==> src/rtl/intc_pkg.sv <==
// rtl/intc_pkg.sv - shared state encoding and default sizing for the interrupt controller
package intc_pkg;
  localparam int N_IRQ_DEF = 8;
  localparam int VEC_W_DEF = 3;

  typedef enum logic [1:0] {
    IDLE    = 2'd0,
    SVC_MI  = 2'd1,
    SVC_NMI = 2'd2
  } intc_state_e;
endpackage

==> src/rtl/intc_prio_enc.sv <==
// rtl/intc_prio_enc.sv - priority encoder whose search begins at base_i and wraps modulo N_IRQ
module intc_prio_enc #(
  parameter int N_IRQ = 8,
  parameter int VEC_W = 3
) (
  input  logic [N_IRQ-1:0] req_i,
  input  logic [VEC_W-1:0] base_i,
  output logic [VEC_W-1:0] vec_o,
  output logic             valid_o
);

  logic [VEC_W-1:0] idx;

  // Walk from the farthest candidate back to base so the nearest hit is written last.
  always_comb begin
    vec_o   = '0;
    valid_o = 1'b0;
    idx     = '0;
    for (int i = N_IRQ - 1; i >= 0; i--) begin
      idx = VEC_W'((int'(base_i) + i) % N_IRQ);
      if (req_i[idx]) begin
        vec_o   = idx;
        valid_o = 1'b1;
      end
    end
  end

endmodule

==> src/rtl/interrupt_controller.sv <==
// rtl/interrupt_controller.sv - edge-latched IRQ/NMI source for the CPU control unit
// Define INTC_ROTATING_PRIO_EN for round-robin selection; fixed lowest-index priority otherwise.
module interrupt_controller
  import intc_pkg::*;
#(
  parameter int N_IRQ = N_IRQ_DEF,
  parameter int VEC_W = VEC_W_DEF
) (
  input  logic             clk,
  input  logic             rst,
  input  logic [N_IRQ-1:0] irq_in,
  input  logic             nmi_in,
  input  logic             mask_wr,
  input  logic [N_IRQ-1:0] mask_data,
  input  logic             ack,
  input  logic             ina,
  input  logic             eoi,
  output logic             interrupt,
  output logic             nmint,
  output logic             busy,
  output logic [VEC_W-1:0] vector,
  output logic [N_IRQ-1:0] pending
);

  intc_state_e      state_q, state_d, base_state;
  logic [N_IRQ-1:0] irq_q, pending_q, pending_d, mask_q, eligible, clr;
  logic             nmi_q, nmi_pending_q, nmi_pending_d, nmi_clr;
  logic [VEC_W-1:0] isv_q, isv_d, enc_vec, base;
  logic             enc_valid;

`ifdef INTC_ROTATING_PRIO_EN
  logic [VEC_W-1:0] last_q;
  assign base = (last_q == VEC_W'(N_IRQ - 1)) ? '0 : last_q + 1'b1;
`else
  assign base = '0;
`endif

  assign eligible = pending_q & ~mask_q;

  intc_prio_enc #(.N_IRQ(N_IRQ), .VEC_W(VEC_W)) u_enc (
    .req_i   (eligible),
    .base_i  (base),
    .vec_o   (enc_vec),
    .valid_o (enc_valid)
  );

  assign interrupt = enc_valid;
  assign nmint     = nmi_pending_q && (state_q != SVC_NMI);
  assign busy      = (state_q != IDLE);
  assign vector    = (state_q == SVC_MI) ? isv_q : enc_vec;
  assign pending   = pending_q;

  // eoi retires the current service first, so an ack in the same cycle sees IDLE.
  always_comb begin
    base_state = (eoi && state_q != IDLE) ? IDLE : state_q;
    state_d    = base_state;
    isv_d      = isv_q;
    clr        = '0;
    nmi_clr    = 1'b0;
    case (base_state)
      IDLE: begin
        if (ack && ina && enc_valid) begin
          state_d = SVC_MI;
          isv_d   = enc_vec;
          clr     = N_IRQ'(1) << enc_vec;
        end else if (ack && !ina && nmi_pending_q) begin
          state_d = SVC_NMI;
          nmi_clr = 1'b1;
        end
      end
      SVC_MI: begin
        if (ack && !ina && nmi_pending_q) begin
          state_d = SVC_NMI;
          nmi_clr = 1'b1;
        end
      end
      default: ;
    endcase
    pending_d     = (pending_q & ~clr) | (irq_in & ~irq_q);
    nmi_pending_d = (nmi_pending_q & ~nmi_clr) | (nmi_in & ~nmi_q);
  end

  // Edge samplers track the inputs during reset so levels held across release stay quiet.
  always_ff @(posedge clk) begin
    if (rst) begin
      state_q       <= IDLE;
      pending_q     <= '0;
      nmi_pending_q <= 1'b0;
      mask_q        <= '0;
      isv_q         <= '0;
      irq_q         <= irq_in;
      nmi_q         <= nmi_in;
`ifdef INTC_ROTATING_PRIO_EN
      last_q        <= VEC_W'(N_IRQ - 1);
`endif
    end else begin
      state_q       <= state_d;
      pending_q     <= pending_d;
      nmi_pending_q <= nmi_pending_d;
      isv_q         <= isv_d;
      irq_q         <= irq_in;
      nmi_q         <= nmi_in;
      if (mask_wr) mask_q <= mask_data;
`ifdef INTC_ROTATING_PRIO_EN
      if (clr != '0) last_q <= enc_vec;
`endif
    end
  end

endmodule
==> config.mk <==
export PLATFORM = asap7
export DESIGN_NAME = interrupt_controller
export DESIGN_NICKNAME = d
export VERILOG_FILES = /design/src/rtl/intc_pkg.sv /design/src/rtl/intc_prio_enc.sv /design/src/rtl/interrupt_controller.sv
export SDC_FILE = /design/constraint.sdc
export NUM_CORES = 1
export LEC_CHECK = 0
export BUFFER_PORTS_ARGS = -buffer_cell BUFx2_ASAP7_75t_R
export CAP_MARGIN = 10
export CORE_ASPECT_RATIO = 1.5
export CORE_UTILIZATION = 48
export CORNER = TC
export DETAILED_ROUTE_END_ITERATION = 6
export GPL_ROUTABILITY_DRIVEN = 0
export PLACE_DENSITY = 0.82
export SLEW_MARGIN = 20
export SYNTH_ARGS = -nofsm -noshare
export SYNTH_HDL_FRONTEND = slang
export SYNTH_SLANG_ARGS = --single-unit
==> constraint.sdc <==
# times in ps, capacitances in fF
create_clock -name clk -period 230 [get_ports clk]
set_clock_uncertainty 10 [all_clocks]
set_input_delay 46 -clock clk [delete_from_list [all_inputs] [get_ports clk]]
set_output_delay 46 -clock clk [all_outputs]
set_load 2 [all_outputs]
-- Yosys cells after proc, flatten, opt, wreduce, memory -nomap -nowiden
Index checks and enable logic that the tools add are counted.
- flip-flop bits (word level): 31
- input bits: 23
- output and inout port bits: 14
- word-level logic and storage cells: 59
- equal/unequal tests: 3
- shift-type cells: 1
- multiplexer cells: 26
- bitwise operators: 12
- reduce and logical (&&, ||, !) cells: 10
- operators by type and width (kind ; number):
    3-bit 2-to-1 mux ; 9
    8-bit AND ; 3
    8-bit NOT ; 3
    8-bit 2-to-1 mux ; 2
    1-bit 2-to-1 mux ; 10
    8-bit bitwise OR ; 1
    1-bit by 3-bit left shift with 8-bit output, first input constant ; 1
    1-bit logical AND ; 6
    2-bit 2-to-1 mux ; 3
    2-bit by 1-bit == test with 1-bit output, second input constant ; 2
    2-bit one-hot mux with 2 select lines ; 1
    1-bit AND ; 2
    2-bit zero test ; 1
    2-bit inequality test, second input constant ; 1
    1-bit NOT ; 2
    1-bit one-hot mux with 2 select lines ; 1
    2-bit AND reduction ; 1
    2-bit nonzero test ; 1
    1-bit zero test ; 1
    1-bit bitwise OR ; 1

-- Longest topological paths before layout
Gate-level depths: netlist of the first run.
- word-level depth: 16
- gate-level depth with buffers: 6
- depth with buffers taken out: 5

-- Modules after synthesis
A second synthesis of the first run with hierarchy kept.
- cell total of the unflattened synthesis: 258
- area total of the unflattened synthesis: 31.784 um^2
- modules (own cells, without submodules) (module ; instances ; cells an instance ; area each (um^2) ; sequential area each (um^2)):
    interrupt_controller ; 1 ; 131 ; 18.604 ; 9.040
    intc_prio_enc ; 1 ; 127 ; 13.180 ; 0.000

-- Least setup slack after synthesis of the first run
Ideal clock, no wire load.
- kind: flip-flop to output port
- start: register pending_q[7], in the netlist pending[7]
- end: output vector[0]
- arrival: 200.7 ps
- data required time: 174.0 ps
- slack: -26.7 ps
- cell stages (with the launch flop): 6
- path buffers: 0
- path through: DFFHQNx1 > INVx3 > OA211x2 > OA211x2 > OR2x2 > AO21x1
- word-level cells in the longest chain between the ends: 10
- ends and longest elaborated chain (what ; RTL line ; source):
    start, declared ; interrupt_controller.sv:26 ; logic [N_IRQ-1:0] irq_q, pending_q, pending_d, mask_q, eligible, clr;
    start signal, assigned ; interrupt_controller.sv:98 ; pending_q <= pending_d;
    8-bit AND ; interrupt_controller.sv:38 ; assign eligible = pending_q & ~mask_q;
    3-bit 2-to-1 mux (8 in a row) ; intc_prio_enc.sv:21 ; if (req_i[idx]) begin
    3-bit 2-to-1 mux ; interrupt_controller.sv:50 ; assign vector = (state_q == SVC_MI) ? isv_q : enc_vec;
    end, declared ; interrupt_controller.sv:21 ; output logic [VEC_W-1:0] vector,
No other way between the ends.

-- Worst setup path after layout of the first run
Same ends and word-level chain as after synthesis.

==> results.md, run 1 <==
* DRC at 0
* CTS tree: built
* CP endpoint kind: primary output
* Gr ovfl total at 0
* FF+latch count, synth at 31
* Vias at 1760
* Share of layout cells above drive strength 1 at 59.1%
* Worst hold path class: in2reg
* Max-slew violations at 0
* Synth top area share at 43.8%
* Maximum number of pins on one net before global-route repair at 17
* Top cells by area, synth: DFFHQNx1 44%, NAND2x1 9.3%, OA211x2 7.3%
* Area grow syn2layout at 56.1%
* Vias/cell at 5.77
* Worst-Skew Late Latency at 51 ps
* GRT M2 Usage at 14.4%
* Overall routing resource usage at around 8%
* Die width at ~7.4 microns
* Input/output buffers at 36
* M3 GRT Util at 18.2%
* Achievable frequency at approximately 3.1 GHz
* Post-synthesis cell type count at 29
* Count of final setup violators at 15
* DRT antenna net count at 0
* Final hold violations at 0
* Setup CP Type: reg2out
* CP arrival at 265 ps
* Core area at 41.4 sq um
* M4 Usage GRT at 3.00%
* Failing checks: setup timing
* Maximum clock path buffer count at 2
* Worst EP required at 174 ps
* Syn nets at roughly 170
* Die area at 73.8 sq um
* Busiest grt layer: M3
* Post-Syn Area at 20.6 sq um
* Register area share after synthesis at between 40 and 50%
* Antenna Cells at 0
* CP startpoint kind: flop
* Num CTS Buffers at 5
* Yosys warns at 1
* Die Ht at 10.0 microns
* Clk slew on worst S/H paths at 30 ps
* Initial DRC count at 29
* Global-route wire length before repair at 757 microns
* FILL cells at 190
* I/O pins at 37
* Worst-Margin Slew at 124 ps
* Min Tclk post-route at 321 ps
* Total Nets Final at 269
* Status: finished with violations
* PD cells at 13800 nW/um^2
* Final Util at 77.8%
* H-Tree Depth at 2
* Initial Util at 49.8%
* Post-DR wirelength/cell at 1.66 microns
* CTS Sinks at 31
* Max_slew headroom at 61.4%
* Final WS setup at -91.2 ps
* Pre-antenna DRT Iters at 3
* Post-Syn Instances at 146
* Number of max-cap violations at 0
* Max FO, Critical Path at 2
* Worst VDD drop at 9620 uV
* Leakage power at a little over 30 nW
* Syn avg cell area at 0.141 sq um
* Half-perimeter wire length after placement at between 300 and 400 microns
* Detailed Route WL at 505 microns
* Synth area leader: DFFHQNx1
* Pwr Total at 0.446 mW
* Pre-CTS setup slack at -31.7 ps
* Setup tns final at -509 ps
* Root Driver: BUFx2
* Vias in the first global route at 1809
* Unrepaired setup endpoints after global routing: true
* Final period util at 140%
* Row cnt at 29
## critical path, cell delays in order, from the launching register on
cell	delay, ps
DFFHQNx1	66
INVx3	11
OA211x2	36
OA211x2	33
OR2x2	26
AO21x1	21
BUFx3	19
## metrics by stage
step                std cells  hold slack [ps]  area (sq um)
floorplan                 146             25.4          21.0
global placement          276             42.8          28.4
detailed placement        276             43.3          28.4
CTS                       297            0.346          30.9
global route              305           -0.712          32.2
finish                    305             1.43          32.2
## where the power goes
group | switching [mW] | total, mW | internal [mW]
registers | 0.00920 | 0.177 | 0.168
logic | 0.0531 | 0.126 | 0.0728
clock network | 0.0556 | 0.143 | 0.0874
## cell type report
class,count,area [sq um],share of cell area (%)
multi-input cells,92,10.4,32.2
flip-flops and latches,31,9.04,28.0
repair buffers,99,9.00,27.9
well taps,58,1.69,5.25
clock buffers,8,1.08,3.35
inverters,17,1.04,3.21
## worst paths after layout
check	cells past startpoint	slack, ps	to	startpoint
max reg2reg	7	-32	isv_q[0]	pending[7]
min reg2reg	2	47	pending[0]	irq_q[0]
min	2	1	irq_q[6]	irq_in[6]
max	6	-91	vector[0]	pending[7]
## cell usage in the layout, fill, tap and decap left out, drive strengths merged
cell type	count
AND2	6
AND3	8
AND4	2
AND5	1
AO21	8
AO22	5
AO221	1
AO32	2
AOI21	3
AOI22	4
AOI221	6
BUF	107
DFFHQN	31
INV	17
NAND2	22
NOR2	6
OA21	1
OA211	13
OAI21	1
OR2	1
OR3	1
OR4	1
## kinds of logic (layout without fill, tap and decap cells)
logic type | count (synthesis) | after routing | synth area share, %
flip-flops | 31 | 31 | 43.8
AO/OA/AOI/OAI | 44 | 44 | 27.5
AND/OR/NAND/NOR | 48 | 48 | 20.8
buffers and inverters | 23 | 124 | 7.84
## what timing repair did
item	4_1_cts	5_1_grt
hold buffers	9	4
pin swaps	14	6
setup buffers	5	5
hold endpoints to repair	9	4
cloned	0	0
gates resized for setup	11	18
endpoints found under the setup margin	16	21
## synth_stat cells, drive strengths merged
library cell	number
OA211	13
AND2	6
AO221	1
NOR2	6
AO21	8
OR3	1
DFFHQN	31
AOI21	3
INV	17
AOI221	6
AND3	8
BUF	6
OR4	1
OR2	1
AND5	1
AOI22	4
AND4	2
OA21	1
AO32	2
AO22	5
OAI21	1
NAND2	22
## state kept, by name, summed over array words and instances (netlist names)
name	cells
isv_q	3
nmi_pending_q	1
state_q	2
mask_q	8
pending	8
irq_q	8
nmi_q	1
## metal layers
metal / share of wire (%) / routed length (microns) / up-vias
M7: 0 / 0 / -
M3: 57 / 287 / 106
M2: 28 / 143 / 903
M6: 0 / 0 / 0
M1: - / - / 716
M4: 9.1 / 46 / 35
M5: 5.5 / 28 / 0
Note: power is estimated with default switching activity, not from simulation.
==> run 2, diff against run 1 <==
CORE_ASPECT_RATIO = not set   (was 1.5)
==> run 2 against run 1 <==
  * The run still ends with setup timing unresolved
  * Design area shrank 3.5%
  * First-iteration DRC count down 17%
  * Combinational power fell by 4%
  * Count of clock-buffer cells in the layout stayed put
  * Clock power decreased by 29%
  * Largest power group unchanged
  * Worst setup slack improved by 2.8 ps
  * Via count grew 1.5%
  * Critical path type unchanged
  * Sequential share of layout area increased by 1.1 points
==> results.md, run 2 (synthesis gave the netlist of run 1 again) <==
* Commonest non-fill, non-tap cell in the layout: BUFx2
* Maximum number of pins on one net before global-route repair at 17
* Num CTS Buffers at 5
* Setup tns final at -481 ps
* H-Tree Depth at 2
* Final period util at 138%
* Vias in the first global route at 1798
* Final Cell Area at between 30 and 40 sq um
* Total Nets Final at 268
* Final WS setup at -88.4 ps
* Vias at 1787
* CP startpoint kind: flop
* Failing checks: setup timing
* Max-slew violations at 0
* Global-route wire length before repair at 770 microns
* Worst VDD drop at 4310 uV
* Final Util at 77.3%
* Min Tclk post-route at approximately 320 ps
* Post-DR wirelength/cell at 1.65 microns
* Die Ht at between 8 and 9 microns
* Post-Layout Cell Count at between 200 and 300
* Input/output buffers at 36
* Detailed Route WL at 481 microns
* Status: finished with violations
* FILL cells at about 170
* Die width at 8.56 microns
* Placed instance count at 259
* Gr ovfl total at 0
* Overall routing resource usage at 8.23%
* Row cnt at 23
* CTS Sinks at 31
* Most frequent cells in the layout: 53 x BUFx2, 43 x BUFx3, 30 x DFFHQNx1, 20 x NAND2x1, 13 x OA211x2
* Pre-antenna DRT Iters at 4
* Unrepaired setup endpoints after global routing: true
* Area grow syn2layout at 50.6%
* Share of layout cells above drive strength 1 at about 60%
* Maximum clock path buffer count at 2
* CP endpoint kind: primary output
* Hold WS at just over 4 ps
* Number of max-cap violations at 0
* Count of final setup violators at 15
* Pre-CTS setup slack at -32.8 ps
* Max FO, Critical Path at 2
* Initial Util at approximately half
* Half-perimeter wire length after placement at 360 microns
* Die area at 73.2 sq um
* Core area at 40.2 sq um
* Setup CP Type: reg2out
* FF+latch area at 9.05 sq um
* Multi-input logic area at 10.5 sq um
* PD cells at approximately 13000 nW/um^2
* CP arrival at 262 ps
* Post-route M2 wirelength at 163 microns
* DRT antenna net count at 0
* Leakage power at between 20 and 30 nW
* Antenna Cells at 0
* M4 wire len at 47 microns
* Root Driver: BUFx2
* Clk slew on worst S/H paths at between 20 and 30 ps
* Worst-Skew Late Latency at 51 ps
* Pwr Total at 0.400 mW
* Worst hold path class: in2reg
* Initial DRC count at 24
* Vias/cell at 6.12
* Worst EP required at 174 ps
* Achievable frequency at around 3.1 GHz
* DRC at 0
* I/O pins at 37
* Worst-Margin Slew at around 130 ps
* CTS tree: built
* Final hold violations at 0
* Placed Area at 27.6 sq um
* M3 wire len at 246 microns
* Max_slew headroom at 60.6%
run 2: per-layer routing:
layer	GRT usage [%]	part of all wire, %	vias up
M7	0	0	-
M6	0	0	0
M5	3.61	4.6	0
M4	4.11	9.8	26
M3	16.7	51	100
M2	15.8	34	947
M1	-	-	714
run 2: cell type report:
cell class | count | share of cell area (%)
flip-flops and latches | 31 | 29.1
clock buffers | 8 | 2.30
inverters | 17 | 3.38
multi-input cells | 92 | 33.8
well taps | 46 | 4.31
repair buffers | 98 | 27.1
run 2: worst paths after layout:
path	from	to	slack, ps	cells after the start
hold / removal	irq_in[1]	irq_q[1]	4	2
setup / recovery	pending[7]	vector[0]	-88	6
hold reg to reg	irq_q[0]	pending[0]	48	2
setup reg to reg	pending[7]	isv_q[1]	-34	8
run 2: report_power, final:
group | leakage, nW | internal, mW | switching (mW)
registers | 7.09 | 0.168 | 0.00943
clock network | 0.784 | 0.0486 | 0.0524
logic | 21.1 | 0.0695 | 0.0517
total | 28.9 | 0.286 | 0.113
run 2: critical path, cell delays in order, from the launching register on:
cell and delay (ps):
DFFHQNx1 65, INVx3 10, OA211x2 35, OA211x2 33, OR2x2 25, AO21x1 23, BUFx3 21
run 2: what timing repair did:
action | 4_1_cts | 5_1_grt
pin swaps | 11 | 6
hold endpoints to repair | 9 | 8
setup endpoints to repair | 16 | 19
setup buffers | 7 | 3
hold buffers | 10 | 8
resized for setup | 16 | 13
==> run 3, diff against run 2 <==
MAX_ROUTING_LAYER = M5   (was not set)
==> run 3 against run 2 <==
  * The flow still finishes with violations (setup timing)
  * Critical endpoint unchanged
  * Die area unchanged
  * Routed wire length up 0.83%
  * Register-to-register slack worse by 4 ps
  * Design area about the same
  * Flip-flop and latch count unchanged
  * Sequential share of layout area about the same
  * Power up 0.65%
  * Global-route usage up 2.2 points
  * Combinational power about the same
  * Final cell count up 0.34%
  * Worst setup slack better by 0.93 ps
  * Non-clock buffer count up 1
==> results.md, run 3 (synthesis gave the netlist of run 1 again) <==
* Achievable frequency at around 3.1 GHz
* PD cells at 12900 nW/um^2
* CTS Sinks at 31
* Worst hold path class: in2reg
* Gr ovfl total at 0
* CP arrival at 262 ps
* Input/output buffers at 36
* Comb power frac at between 30 and 40%
* Critical Path End: vector[0]
* Post-route M2 wirelength at 179 microns
* Setup tns final at -504 ps
* Overall routing resource usage at between 10% and 20%
* Worst EP required at 174 ps
* Pwr Total at 0.402 mW
* Count of final setup violators at 13
* Failing checks: setup timing
* Initial DRC count at 18
* Worst-Margin Slew at 124 ps
* CP Launch Point: pending[7]
* M3 wire len at around 250 microns
* Most used cell, CP: OA211x2
* Global-route wire length before repair at 755 microns
* Placed instance count at 260
* Clk pwr share at 25.4%
* Worst VDD drop at 5120 uV
* Final period util at 138%
* Max FO, Critical Path at 2
* Core area at 40.2 sq um
* Min Tclk post-route at 318 ps
* Pint at 0.287 mW
* H-Tree Depth at 2
* Detailed Route WL at 485 microns
* Commonest non-fill, non-tap cell in the layout: BUFx2
* Total Nets Final at ~270
* Unrepaired setup endpoints after global routing: true
* DRT antenna net count at 0
* CP startpoint kind: flop
* Hold Startpoint: irq_in[1]
* Maximum clock path buffer count at 2
* Leakage power at 28.9 nW
* Root Driver: BUFx2
* Reg2Reg Setup Slack at -37 ps
* Status: finished with violations
* Sw Share at 28.7%
* Vias at approximately 1700
* Row cnt at 23
* Post-Layout Cell Count at 293
* Initial Util at 51.3%
* Final Util at 77.4%
* Psw at 0.115 mW
* Reg2Reg Depth at 8
* I/O pins at 37
* CTS tree: built
* Worst reg2reg endpoint: isv_q[1]
* Max_slew headroom at 61.4%
* Die width at 8.56 microns
* Worst r2r src: pending[7]
* M4 wire len at 28 microns
* Final hold violations at 0
* Share of layout cells above drive strength 1 at 59.9%
* Worst-Skew Late Latency at 51 ps
* Post-DR wirelength/cell at approximately 1.7 microns
* Vias/cell at 5.94
* Area grow syn2layout at 50.8%
* Num CTS Buffers at 5
* Max incr delay on CP at approximately 66 ps
* Maximum number of pins on one net before global-route repair at 17
* Flop pwr share at 44.1%
* Worst path cell trace: INVx3 -> OA211x2 -> OA211x2 -> OR2x2 -> AO21x1 -> BUFx3
* Antenna Cells at 0
* Most frequent cells in the layout: 52 x BUFx2, 45 x BUFx3, 30 x DFFHQNx1, 21 x NAND2x1, 13 x OA211x2
* Crit-path slowest cell: DFFHQNx1
* Die Ht at 8.56 microns
* Half-perimeter wire length after placement at 366 microns
* Number of max-cap violations at 0
* FILL cells at 171
* Max-slew violations at 0
* CP endpoint kind: primary output
* Vias in the first global route at 1732
* Final WS setup at -87.5 ps
* DRC at 0
* Setup CP Type: reg2out
* Pre-antenna DRT Iters at 3
* Clk slew on worst S/H paths at slightly below 30 ps
* Die area at 73.2 sq um
[run 3: power groups by stage]
stage	combinational (mW)	sequential [mW]	clock, mW
3_5_place_dp	0.102	0.183	0
6_report	0.123	0.177	0.102
2_1_floorplan	0.0598	0.183	0
5_1_grt	0.127	0.178	0.107
3_3_place_gp	0.101	0.183	0
4_1_cts	0.111	0.177	0.101
[run 3: final cells by class]
type                            instances  area, sq um  area share, %
Sequential cell                        31         9.05           29.1
Clock buffer                            8        0.714           2.30
Tap cell                               46         1.34           4.31
Multi-Input combinational cell         92         10.5           33.6
Inverter                               17         1.04           3.33
Timing Repair Buffer                   99         8.53           27.4
[run 3: worst max-delay path: cells and delay by family (launching register included)]
kind	cells	cell delay, ps
DFF	1	66
buffers and inverters	2	29
and+or+nand+nor	1	26
AOI/OAI and AO/OA	3	89
[run 3: repair_timing]
action                                  CTS  global route
gates resized for setup                   9            16
hold buffers                              9             9
endpoints found under the setup margin   13            20
pin swaps                                10             8
setup buffers                             4             5
hold endpoints to repair                  9             9
[run 3: through the flow]
stage | hold slack, ps | worst slack (ps) | instance area (sq um)
floorplan | 25.4 | -24.5 | 21.0
global placement | 42.8 | -28.5 | 27.7
detailed placement | 42.8 | -31.0 | 27.7
CTS | 0.339 | -89.3 | 29.5
global route | 0.315 | -94.9 | 31.1
finish | 3.58 | -87.5 | 31.1
[run 3: worst min-delay path by stage]
stage | endpoint | slack [ps] | depth (start not counted)
2_1_floorplan | irq_q[0] | 25 | 0
3_3_place_gp | nmi_q | 43 | 1
3_5_place_dp | nmi_q | 43 | 1
4_1_cts | nmi_q | 0.3 | 2
5_1_grt | irq_q[1] | 0.3 | 2
6_report | irq_q[1] | 4 | 2
[run 3: per-layer routing]
layer	global-route usage, %	vias up	part of all wire, %
M3	16.9	94	51
M5	3.32	0	5.8
M4	2.79	29	5.8
M6	-	0	0
M1	-	716	-
M7	-	-	0
M2	15.9	902	37
